<file path="config.mk">
export PLATFORM = ihp-sg13g2
export DESIGN_NAME = risc_test_monitor
export DESIGN_NICKNAME = d
export VERILOG_FILES = /design/src/rtl/risc_test_monitor_pkg.sv /design/src/rtl/tm_expect_table.sv /design/src/rtl/risc_test_monitor.sv
export SDC_FILE = /design/constraint.sdc
export NUM_CORES = 1
export LEC_CHECK = 0
export ABC_CLOCK_PERIOD_IN_PS = 2100
export BUFFER_PORTS_ARGS = -buffer_cell sg13g2_buf_2
export CELL_PAD_IN_SITES_DETAIL_PLACEMENT = 1
export CELL_PAD_IN_SITES_GLOBAL_PLACEMENT = 1
export CORE_MARGIN = 25
export CORE_UTILIZATION = 50
export CTS_CLUSTER_DIAMETER = 40
export CTS_CLUSTER_SIZE = 7
export DETAILED_ROUTE_END_ITERATION = 8
export PLACE_DENSITY = 0.81
export SLEW_MARGIN = 40
export SYNTH_ARGS = -nofsm -noshare
export SYNTH_HDL_FRONTEND = slang
export SYNTH_SLANG_ARGS = --single-unit
export TNS_END_PERCENT = 5
</file>
<file path="constraint.sdc">
create_clock -name clk -period 2.1 [get_ports clk]
set_input_delay 0.315 -clock clk [delete_from_list [all_inputs] [get_ports clk]]
set_output_delay 0.315 -clock clk [all_outputs]
set_load 0.1 [all_outputs]
</file>
<file path="src/rtl/risc_test_monitor_pkg.sv">
// Shared parameters and state encoding for the RISC test monitor.
// Imported by the expected-write-back table and the monitor top.
package risc_test_monitor_pkg;

  localparam int DEF_DATA_W  = 16;
  localparam int DEF_RADDR_W = 3;
  localparam int DEF_N_CHK   = 8;
  localparam int DEF_RST_CYC = 4;
  localparam int DEF_TO_W    = 16;
  localparam int ERR_W       = 8;

  typedef enum logic [1:0] {
    S_IDLE      = 2'd0,
    S_RESET_DUT = 2'd1,
    S_RUN       = 2'd2,
    S_DONE      = 2'd3
  } state_t;

  // Index width that never collapses to zero bits, even when the table has one entry.
  function automatic int idx_w(input int n);
    return (n > 1) ? $clog2(n) : 1;
  endfunction

endpackage

</file>
<file path="src/rtl/tm_expect_table.sv">
// Expected write-back table: one synchronous write port and one asynchronous read port.
// Not reset; the monitor only loads it while idle.
module tm_expect_table
  import risc_test_monitor_pkg::*;
#(
  parameter int DATA_W  = DEF_DATA_W,
  parameter int RADDR_W = DEF_RADDR_W,
  parameter int N_CHK   = DEF_N_CHK
) (
  input  logic                      clk,
  input  logic                      we,
  input  logic [idx_w(N_CHK)-1:0]   widx,
  input  logic [RADDR_W-1:0]        waddr,
  input  logic [DATA_W-1:0]         wdata,
  input  logic [idx_w(N_CHK)-1:0]   ridx,
  output logic [RADDR_W-1:0]        raddr,
  output logic [DATA_W-1:0]         rdata
);

  logic [RADDR_W-1:0] addr_mem [N_CHK];
  logic [DATA_W-1:0]  data_mem [N_CHK];

  always_ff @(posedge clk) begin
    if (we) begin
      addr_mem[widx] <= waddr;
      data_mem[widx] <= wdata;
    end
  end

  assign raddr = addr_mem[ridx];
  assign rdata = data_mem[ridx];

endmodule

</file>
<file path="src/rtl/risc_test_monitor.sv">
// Test monitor: resets a processor under test, then checks its register write-backs
// against an expected table, with optional run-cycle timeout.
//
// state       | meaning
// S_IDLE      | waiting for start, dut held in reset, table writable
// S_RESET_DUT | dut_rst pulse of RST_CYC cycles
// S_RUN       | comparing write-backs, counting cycles
// S_DONE      | results held, table writable, waiting for start
module risc_test_monitor
  import risc_test_monitor_pkg::*;
#(
  parameter int DATA_W  = DEF_DATA_W,
  parameter int RADDR_W = DEF_RADDR_W,
  parameter int N_CHK   = DEF_N_CHK,
  parameter int RST_CYC = DEF_RST_CYC,
  parameter int TO_W    = DEF_TO_W
) (
  input  logic                    clk,
  input  logic                    rst,
  input  logic                    start,
  input  logic [TO_W-1:0]         timeout_cycles,
  input  logic                    exp_we,
  input  logic [idx_w(N_CHK)-1:0] exp_idx,
  input  logic [RADDR_W-1:0]      exp_addr,
  input  logic [DATA_W-1:0]       exp_data,
  input  logic                    wb_valid,
  input  logic [RADDR_W-1:0]      wb_addr,
  input  logic [DATA_W-1:0]       wb_data,
  output logic                    dut_rst,
  output logic                    busy,
  output logic                    done,
  output logic                    pass,
  output logic                    timeout,
  output logic [ERR_W-1:0]        err_count,
  output logic [idx_w(N_CHK)-1:0] first_fail_idx,
  output logic [TO_W-1:0]         cycle_count
);

  localparam int IDX_W = idx_w(N_CHK);
  localparam int RST_W = (RST_CYC > 1) ? $clog2(RST_CYC) : 1;
  localparam logic [RST_W-1:0] RST_LOAD = RST_W'(RST_CYC - 1);
  localparam logic [IDX_W-1:0] LAST_IDX = IDX_W'(N_CHK - 1);

  state_t            state, state_nx;
  logic [RST_W-1:0]  rst_cnt;
  logic [IDX_W-1:0]  ptr;
  logic [RADDR_W-1:0] tbl_addr;
  logic [DATA_W-1:0] tbl_data;
  logic              tbl_we, match, last_cmp, to_hit, can_load;

  assign can_load = (state == S_IDLE) || (state == S_DONE);
  assign tbl_we   = exp_we && can_load && (32'(exp_idx) < N_CHK);

  tm_expect_table #(
    .DATA_W  (DATA_W),
    .RADDR_W (RADDR_W),
    .N_CHK   (N_CHK)
  ) u_table (
    .clk   (clk),
    .we    (tbl_we),
    .widx  (exp_idx),
    .waddr (exp_addr),
    .wdata (exp_data),
    .ridx  (ptr),
    .raddr (tbl_addr),
    .rdata (tbl_data)
  );

  assign match    = (wb_addr == tbl_addr) && (wb_data == tbl_data);
  assign last_cmp = wb_valid && (ptr == LAST_IDX);
  assign to_hit   = (timeout_cycles != '0) && (cycle_count == timeout_cycles - TO_W'(1));

  always_comb begin
    state_nx = state;
    case (state)
      S_IDLE, S_DONE: if (start) state_nx = S_RESET_DUT;
      S_RESET_DUT:    if (rst_cnt == '0) state_nx = S_RUN;
      S_RUN:          if (last_cmp || to_hit) state_nx = S_DONE;
      default:        state_nx = S_IDLE;
    endcase
  end

  always_ff @(posedge clk or posedge rst) begin
    if (rst) begin
      state          <= S_IDLE;
      rst_cnt        <= '0;
      ptr            <= '0;
      pass           <= 1'b0;
      timeout        <= 1'b0;
      err_count      <= '0;
      first_fail_idx <= '0;
      cycle_count    <= '0;
    end else begin
      state <= state_nx;
      case (state)
        S_IDLE, S_DONE: begin
          if (start) begin
            rst_cnt        <= RST_LOAD;
            ptr            <= '0;
            pass           <= 1'b0;
            timeout        <= 1'b0;
            err_count      <= '0;
            first_fail_idx <= '0;
            cycle_count    <= '0;
          end
        end
        S_RESET_DUT: begin
          if (rst_cnt != '0) rst_cnt <= rst_cnt - RST_W'(1);
        end
        S_RUN: begin
          if (wb_valid) begin
            ptr <= last_cmp ? '0 : ptr + IDX_W'(1);
            if (!match) begin
              if (err_count != '1) err_count <= err_count + ERR_W'(1);
              if (err_count == '0) first_fail_idx <= ptr;
            end
            if (last_cmp) pass <= match && (err_count == '0);
          end
          // A final compare in the timeout cycle wins over the timeout.
          if (to_hit && !last_cmp) timeout <= 1'b1;
          if (state_nx == S_RUN && cycle_count != '1) cycle_count <= cycle_count + TO_W'(1);
        end
        default: ;
      endcase
    end
  end

  assign dut_rst = (state == S_IDLE) || (state == S_RESET_DUT);
  assign busy    = (state == S_RESET_DUT) || (state == S_RUN);
  assign done    = (state == S_DONE);

endmodule

</file>
==> qor.csv, run 1 <==
metric;value;unit
run status;finished with violations;
failing checks;max-fanout violations;
RSZ-0062 raised after global routing;no;
Seq/Total Area, Yosys;51.5;%
period utilisation layout;93.9;%
hold_sp;start;
Main synth FF type;dfrbpq_1;
Worst Tran Pin Value;338;ps
Ports;94;
post-route ant nets;0;
Lkg Pwr;0.897;uW
TritonCTS clock tree;done;
first-pass GRT wire length;55500;um
Startpoint Class;register;
Post-Syn Area;0.0179;mm2
Final nets;1183;
Vias;6917;
critical path endpoint category;register;
Post-route DRC;0;
Ys Warns;1;
dpl hpwl;27500;um
fin cells;1123;
crit path DAT;2210;ps
Clock Latency Late Sink;380;ps
final hold vios;0;
initial core utilization;51.2;%
vias in the first global route;7527;
Top delay family on crit path;buffers and inverters;
share of layout cells above drive strength 1;15.8;%
Final WS setup;129;ps
worst vdd ir;7370;uV
kind of critical path;reg2reg;
CP max FO;8;
grt ovf;0;
Final GP Congestion;0.532;
Routed WL;36300;um
Global Route Metal3 Usage;13.4;%
layer with the highest usage;Metal2;
pwr dens;691;mW/mm2
Core Region;0.0349;mm2
Vias/cell;6.16;
wire length per cell;32.4;um
CP max stage delay;230;ps
minimum clock period;1970;ps
pin count of the biggest net entering global routing;17;
Syn Area/Cell;21.7;um2
Final setup viols;0;
commonest non-fill, non-tap cells in the layout;mux2_1 (196), dfrbpq_1 (188), tiehi (152), buf_2 (109), buf_1 (51);
antenna violations before repair;0;
reg2reg end;err_count[6];
total CTS buffers;49;
die height;239;um
Clock Skew;6.18;ps
dpl ws;-39.7;ps
max-fanout violation count;1;
max_slew headroom;86.5;%
final core occ;60.9;%
gr usage total;8.40;%
Critical R2R Launch;ptr[0];
worst hold-check path type;in2reg;
synth-to-layout area growth;19.0;%
# rows;49;
max cap viols;0;
Fmax;507;MHz
crit path cell chain;buf_1, buf_4, buf_1, mux2_1, mux4_1, xnor2_1, and4_1, nand4_1, buf_2, buf_2, a21oi_1, a21oi_1;
cell count after placement;1069;
worst reg-to-reg setup slack;130;ps
DIE AREA;0.0572;mm2
Cell variety after synth;37;
global-route Metal2 utilization;21.0;%
CTS Root Cell;buf_8;
clk sink count;188;
Max Transition Viols Final;0;
n_diodes;0;
Hold EP;rst_cnt[1];
Syn Inst Count;825;
Worst R2R Path Depth;12;
H-tree level count;5;
WP data required;2340;ps
Buf/Inv on CP;5;
commonest non-fill, non-tap cell in the layout;mux2_1;
Hold-fix buffers, CTS;0;
Die Wd;239;um
Starting DRT DRC Count;307;
CTS clk-pin slew, worst paths;30;ps
CTS Buffer Depth;3;
Crit-path slowest cell;mux4_1;
port bufs;93;
Metal4 Use GR;0;%
hold path depth;3;
DRT Pass-1 Iters;5;
Yosys reg bits;188;
Tap Cells;0;
==> cell usage after synthesis (2+ instances only) <==
cell type | instances | share of area (%)
mux2_1 | 196 | 20
dfrbpq_1 | 188 | 51
nor2_1 | 41 | 1.7
buf_1 | 38 | 1.5
nand3_1 | 35 | 1.8
nand2_1 | 31 | 1.3
mux4_1 | 29 | 6.2
inv_1 | 28 | 0.85
a21oi_1 | 23 | 1.2
xnor2_1 | 22 | 1.8
a22oi_1 | 20 | 1.2
buf_2 | 20 | 1.0
nand4_1 | 19 | 1.2
o21ai_1 | 18 | 0.91
and2_1 | 17 | 0.86
nor3_1 | 12 | 0.61
buf_4 | 11 | 0.89
nor4_1 | 11 | 0.67
nor2b_1 | 10 | 0.51
xor2_1 | 9 | 0.73
nand3b_1 | 8 | 0.57
or2_1 | 8 | 0.41
buf_8 | 6 | 0.79
a21o_1 | 4 | 0.28
and3_1 | 4 | 0.28
nand2b_1 | 3 | 0.15
and4_1 | 2 | 0.16
mux2_2 | 2 | 0.22
or4_1 | 2 | 0.16
==> routing by layer <==
metal   wire length (um)  vias up
Metal1                 -     3580
Metal2             19700     3222
Metal3             15800      111
Metal4               788        4
Metal5                21        -
==> area by class of cell <==
type / count / area, um2
Fill cell: 2078 / 13700
Sequential cell: 188 / 9210
Multi-Input combinational cell: 532 / 7720
Timing Repair Buffer: 170 / 1570
Clock buffer: 49 / 1500
Tie cell: 152 / 1100
Inverter: 28 / 152
Clock inverter: 4 / 21.8
==> state kept, by name (all words and copies together) (netlist names), 2 cells and up <==
register,count
ptr,3
state,2
rst_cnt,2
first_fail_idx,3
cycle_count,16
u_table.data_mem,128
err_count,8
u_table.addr_mem,24
==> report_power, final <==
part           switching (uW)  internal [uW]  total [uW]
logic                    1610           2110        3720
clock network            1120           2270        3390
registers                 633           6980        7610
total                    3360          11400       14700
==> cell families after synthesis <==
kind of cell	Yosys count	share of synthesized area, %
AOI/OAI and AO/OA	66	3.66
xor gates and xnor gates	31	2.52
buffers and inverters	104	5.35
DFF	188	51.5
muxes	227	26.3
other	1	0.0406
and+or+nand+nor	208	10.7
==> stage by stage <==
stage                     total power [uW]  setup TNS, ps  hold slack, ps  instance area (um2)
after floorplan                      10400              0             286                19000
after global placement               11200              0             304                19700
after detailed placement             11300          -46.9             309                19700
after CTS                            14800              0             163                21300
after global routing                 15300              0             167                21300
final                                14700              0             182                21300
==> repair_timing <==
item,4_1_cts,5_1_grt
endpoints found under the setup margin,0,12
setup buffers,0,1
resized for setup,0,6
==> tightest hold or removal path: stages <==
cell     delay, ps
buf_2           90
a21oi_1         80
nor2_1          40
==> how the worst max path moves through the flow <==
stage               cells after the start               to         startpoint
finish                                 12     err_count[6]             ptr[0]
global route                           13             pass             ptr[0]
CTS                                    11     err_count[7]             ptr[0]
detailed placement                     11  cycle_count[14]  timeout_cycles[1]
global placement                       11   cycle_count[9]  timeout_cycles[1]
floorplan                               7             pass           state[1]
(Power assumes the default switching activity.)
==> run 2, diff against run 1 <==
--- a/config.mk
+++ b/config.mk
@@ -6,14 +6,14 @@
 export NUM_CORES = 1
 export LEC_CHECK = 0
 export ABC_CLOCK_PERIOD_IN_PS = 2100
-export BUFFER_PORTS_ARGS = -buffer_cell sg13g2_buf_2
 export CELL_PAD_IN_SITES_DETAIL_PLACEMENT = 1
 export CELL_PAD_IN_SITES_GLOBAL_PLACEMENT = 1
 export CORE_MARGIN = 25
-export CORE_UTILIZATION = 50
+export CORE_UTILIZATION = 53
 export CTS_CLUSTER_DIAMETER = 40
 export CTS_CLUSTER_SIZE = 7
 export DETAILED_ROUTE_END_ITERATION = 8
+export DONT_BUFFER_PORTS = 1
 export PLACE_DENSITY = 0.81
 export SLEW_MARGIN = 40
 export SYNTH_ARGS = -nofsm -noshare
==> qor.csv, run 2 (synthesized netlist as in run 1, its figures left out) <==
metric;value;unit
worst hold-check path type;in2reg;
final hold vios;0;
Routed WL;36300;um
max_slew headroom;80.1;%
share of layout cells above drive strength 1;7.57;%
gr usage total;8.79;%
clk sink count;188;
post-route ant nets;0;
Vias;6693;
clock share of power;23.1;%
port bufs;0;
biggest regs;u_table.data_mem (128), u_table.addr_mem (24), cycle_count (16);
max reg flops;128;
minimum clock period;1970;ps
CP max stage delay;210;ps
max cap viols;0;
TritonCTS clock tree;done;
WL Metal2;19600;um
initial core utilization;53.9;%
kind of critical path;reg2reg;
dpl hpwl;27100;um
logic gate share of total power;25.0;%
critical path endpoint category;register;
commonest non-fill, non-tap cells in the layout;mux2_1 (196), dfrbpq_1 (188), tiehi (152), buf_1 (75), nor2_1 (41);
CTS Buffer Depth;3;
wire length per cell;34.3;um
Clock Latency Late Sink;380;ps
Top delay family on crit path;buffers and inverters;
first-pass GRT wire length;54400;um
Vias/cell;6.33;
Final nets;1117;
Final GP Congestion;0.537;
Clock Skew;14.8;ps
pwr dens;709;mW/mm2
Pint;11300;uW
dpl ws;90.6;ps
n_diodes;0;
Die Wd;234;um
Core Region;0.0332;mm2
Buf/Inv on CP;5;
DIE AREA;0.0546;mm2
CP max FO;8;
dpl cell area;0.0190;mm2
worst vdd ir;9440;uV
post-route setup TNS;0;ps
total CTS buffers;49;
grt ovf;0;
Startpoint Class;register;
Max Transition Viols Final;0;
antenna violations before repair;0;
Tap Cells;0;
commonest non-fill, non-tap cell in the layout;mux2_1;
failing checks;max-fanout violations;
pin count of the biggest net entering global routing;17;
WP data required;2340;ps
Starting DRT DRC Count;347;
final hold slack;65.2;ps
CTS clk-pin slew, worst paths;30;ps
WL Metal3;15800;um
Lkg Pwr;0.820;uW
synth-to-layout area growth;15.4;%
H-tree level count;5;
run status;finished with violations;
fill count;1944;
# rows;48;
DRT Pass-1 Iters;5;
Ports;94;
crit path cell chain;buf_8, buf_8, buf_2, mux2_1, mux4_1, xnor2_1, and4_1, nand4_1, buf_4, buf_1, nor2b_1, mux2_1;
Crit-path slowest cell;dfrbpq_1;
DR WL Metal4;870;um
Fmax;508;MHz
fin cells;1057;
sequential share of power;51.9;%
cell count after placement;997;
crit path DAT;2210;ps
Worst Tran Pin Value;499;ps
vias in the first global route;7293;
Final setup viols;0;
Final WS setup;133;ps
Net Sw Frac;22.8;%
RSZ-0062 raised after global routing;no;
cell area after layout;0.0206;mm2
Sw Pwr;3330;uW
max-fanout violation count;1;
die height;234;um
period utilisation layout;93.7;%
Post-route DRC;0;
CTS Root Cell;buf_8;
Top reg by flops;u_table.data_mem;
run 2: changes by cell type in the layout (fill, tap and decap cells not counted), sizes merged:
cell	change
dlygate4sd3	+6
buf	-72
run 2: stage by stage:
step           total power (uW)  utilization (%)
5_1_grt                   15200             62.2
6_report                  14600             62.2
3_5_place_dp              11200             57.3
3_3_place_gp              11100             57.3
2_1_floorplan             10400                -
4_1_cts                   14700             61.9
run 2: worst paths after layout:
check | start | endpoint | slack (ps) | depth (start not counted)
min reg2reg | u_table.data_mem[3][13] | u_table.data_mem[3][13] | 320 | 1
max | ptr[0] | pass | 130 | 12
min in group asynchronous | rst | cycle_count[8] | 240 | 1
min | exp_addr[2] | u_table.addr_mem[6][2] | 70 | 1
max reg2reg | ptr[0] | pass | 130 | 12
max in group asynchronous | rst | err_count[2] | 1330 | 3
run 2: power by group through the flow:
stage	Clock [uW]	Sequential [uW]	Combinational, uW
2_1_floorplan	0	7560	2880
3_5_place_dp	0	7640	3590
5_1_grt	3560	7730	3920
3_3_place_gp	0	7590	3510
4_1_cts	3410	7610	3660
6_report	3380	7590	3660
run 2: what timing repair did:
action	in CTS	in global routing
endpoints found under the hold margin	0	9
setup buffers	0	1
setup endpoints to repair	0	12
resized for setup	0	1
hold buffers	0	6
run 2: area by class of cell:
class / instances / area, um2 / share of cell area (%)
clock inverter: 4 / 21.8 / 0.105
sequential: 188 / 9210 / 44.6
inverter: 28 / 152 / 0.738
timing repair buffer: 104 / 936 / 4.53
tie: 152 / 1100 / 5.34
multi-input combinational: 532 / 7720 / 37.4
clock buffer: 49 / 1500 / 7.29
run 2: per-layer routing:
metal,up-vias,share of wire [%],global-route usage (%)
Metal1,3437,-,-
Metal2,3160,54,22.1
Metal4,2,2.4,0.280
Metal3,94,43,13.7
Metal5,-,0.13,0
run 2: worst register-to-register path, stage delays in order (launching register included):
cell and delay [ps]:
dfrbpq_1 210, buf_8 110, buf_8 100, buf_2 140
mux2_1 190, mux4_1 210, xnor2_1 150, and4_1 170
nand4_1 120, buf_4 120, buf_1 150, nor2b_1 80
mux2_1 100
==> run 3, diff against run 2 <==
--- a/config.mk
+++ b/config.mk
@@ -5,18 +5,20 @@
 export SDC_FILE = /design/constraint.sdc
 export NUM_CORES = 1
 export LEC_CHECK = 0
-export ABC_CLOCK_PERIOD_IN_PS = 2100
+export ABC_AREA = 0
+export ABC_CLOCK_PERIOD_IN_PS = 1700
 export CELL_PAD_IN_SITES_DETAIL_PLACEMENT = 1
 export CELL_PAD_IN_SITES_GLOBAL_PLACEMENT = 1
 export CORE_MARGIN = 25
-export CORE_UTILIZATION = 53
+export CORE_UTILIZATION = 48
 export CTS_CLUSTER_DIAMETER = 40
 export CTS_CLUSTER_SIZE = 7
 export DETAILED_ROUTE_END_ITERATION = 8
 export DONT_BUFFER_PORTS = 1
-export PLACE_DENSITY = 0.81
+export PLACE_DENSITY = 0.77
 export SLEW_MARGIN = 40
 export SYNTH_ARGS = -nofsm -noshare
 export SYNTH_HDL_FRONTEND = slang
+export SYNTH_HIERARCHICAL = 1
 export SYNTH_SLANG_ARGS = --single-unit
 export TNS_END_PERCENT = 5
==> constraint.sdc (replaced) <==
create_clock -name clk -period 1.7 [get_ports clk]
set_input_delay 0.255 -clock clk [delete_from_list [all_inputs] [get_ports clk]]
set_output_delay 0.255 -clock clk [all_outputs]
set_load 0.1 [all_outputs]
==> qor.csv, run 3 <==
metric;value;unit
run status;finished with violations;
failing checks;max-fanout violations, negative setup slack;
Top reg by flops;u_table/data_mem;
CTS Root Cell;buf_8;
Startpoint Class;register;
n_diodes;0;
max-fanout violation count;1;
final hold vios;0;
Synth area leader;dfrbpq_1;
Yosys reg bits;188;
Syn Inst Count;772;
crit path DAT;2260;ps
biggest regs;u_table/data_mem (128), u_table/addr_mem (24), cycle_count (16);
Compound-Gate Fraction of Synth Area;3.78;%
Synth area leaders;dfrbpq_1 (52%), mux2_1 (17%), mux4_1 (8.1%);
Final nets;1164;
TritonCTS clock tree;done;
Fmax;496;MHz
dpl hpwl;27200;um
port bufs;0;
share of layout cells above drive strength 1;12.9;%
Yosys top cell area share;51.8;%
max reg flops;128;
max cap viols;0;
XOR/XNOR Fraction of Synth Area;3.02;%
Final WS setup;-316;ps
vias in the first global route;7392;
clk sink count;188;
largest family of logic cells by synthesized area;multiplexers;
count leader, synth;dfrbpq_1;
Ports;94;
Worst Tran Pin Value;520;ps
max_slew headroom;79.3;%
Seq/Total Area, Yosys;51.8;%
Tap Cells;0;
total CTS buffers;49;
gr usage total;8.54;%
Die Wd;242;um
initial core utilization;49.0;%
Vias/cell;6.11;
Main synth FF type;dfrbpq_1;
post-synthesis mux area share;26.1;%
Vias;6740;
# rows;50;
commonest cells in the netlist;dfrbpq_1 (188), mux2_1 (166), mux4_1 (38);
Starting DRT DRC Count;380;
DIE AREA;0.0588;mm2
worst vdd ir;5830;uV
Syn Area/Cell;23.0;um2
wire length per cell;35.0;um
CTS Buffer Depth;3;
critical path endpoint category;register;
final core occ;60.5;%
Clock Latency Late Sink;380;ps
Lkg Pwr;0.962;uW
RSZ-0062 raised after global routing;yes;
cell count after placement;996;
first-pass GRT wire length;56800;um
antenna violations before repair;0;
period utilisation layout;119;%
Post-route DRC;0;
Clock Skew;5.80;ps
die height;242;um
DRT Pass-1 Iters;4;
Final GP Congestion;0.531;
Max Transition Viols Final;0;
kind of critical path;reg2reg;
Post-Syn Area;0.0178;mm2
H-tree level count;5;
commonest non-fill, non-tap cell in the layout;dfrbpq_1;
pin count of the biggest net entering global routing;17;
post-route ant nets;0;
simple-gate share of the synthesized area;9.62;%
CTS clk-pin slew, worst paths;30;ps
WP data required;1940;ps
synth-to-layout area growth;23.5;%
Cell variety after synth;38;
Final setup viols;12;
CP max FO;8;
worst hold-check path type;in2reg;
fin cells;1104;
grt ovf;0;
minimum clock period;2020;ps
pwr dens;789;mW/mm2
Ys Warns;4;
commonest non-fill, non-tap cells in the layout;dfrbpq_1 (184), mux2_1 (166), tiehi (152), buf_1 (80), buf_8 (53);
Core Region;0.0363;mm2
Routed WL;38600;um
-- run 3: cell types whose count changed in the layout (fill, tap and decap cells not counted), moves of 16 or more --
cell	before	now
dlygate4sd3_1	6	45
mux2_1	196	166
nand3_1	35	15
buf_2	14	31
o21ai_1	18	35
buf_8	37	53
xor2_1	9	25
-- run 3: timing repair --
item	CTS	global route
gates resized for setup	16	15
setup buffers	9	1
endpoints found under the hold margin	58	61
hold buffers	27	18
setup endpoints to repair	23	41
pin swaps	9	11
-- run 3: cell type report --
class	instances	area [um2]
Timing Repair Buffer	186	2310
Clock buffer	49	1500
Tie cell	152	1100
Fill cell	2100	14300
Clock inverter	4	21.8
Inverter	27	147
Sequential cell	188	9220
Multi-Input combinational cell	498	7650
-- run 3: path summary, 6_finish.rpt --
kind	start	slack [ps]	endpoint	cells past startpoint
worst max-delay path	ptr[2]	-320	first_fail_idx[2]	13
worst min-delay path	exp_data[10]	10	u_table/data_mem[7][10]	1
worst max register to register	ptr[2]	-320	first_fail_idx[2]	13
worst min register to register	u_table/data_mem[2][13]	320	u_table/data_mem[2][13]	1
max in group asynchronous	rst	1130	rst_cnt[0]	3
min in group asynchronous	rst	130	cycle_count[2]	1
-- run 3: stage by stage --
step / TNS (ps) / power [uW] / hold slack, ps / setup slack [ps] / instance area, um2
global placement: -3880 / 12700 / 306 / -249 / 19400
detailed placement: -7310 / 12900 / 309 / -468 / 19400
finish: -3040 / 17300 / 12.7 / -316 / 21900
global route: -4210 / 18000 / -12.3 / -406 / 21900
floorplan: -3280 / 11900 / 281 / -165 / 18900
CTS: -2930 / 17200 / 0.0924 / -286 / 21600
-- run 3: layer usage --
layer | vias to the layer above | GRT usage, % | routed length (um)
Metal5 | - | 0 | 0
Metal4 | 0 | 0 | 344
Metal3 | 66 | 13.1 | 16600
Metal2 | 3174 | 22.0 | 21700
Metal1 | 3500 | - | -
-- run 3: cells by family after synthesis --
kind of cell / count (synthesis)
multiplexers: 213
flip-flops: 188
AND/OR/NAND/NOR: 182
buffers and inverters: 85
AO/OA/AOI/OAI: 66
XOR/XNOR: 37
other: 1
-- run 3: power breakdown --
part           switching [uW]  internal [uW]
Sequential                705           8520
Combinational            1690           2170
Clock                    1420           2800
Total                    3820          13500
-- run 3: critical path, stage by stage, from the launching register on --
cell and delay (ps):
dfrbpq_2 200, buf_8 110, buf_16 90, mux4_1 230, mux2_1 140, xor2_1 130
nor4_2 140, buf_2 120, nand3_1 100, o21ai_1 180, buf_1 110, or2_2 110
nand3_1 130, o21ai_1 80
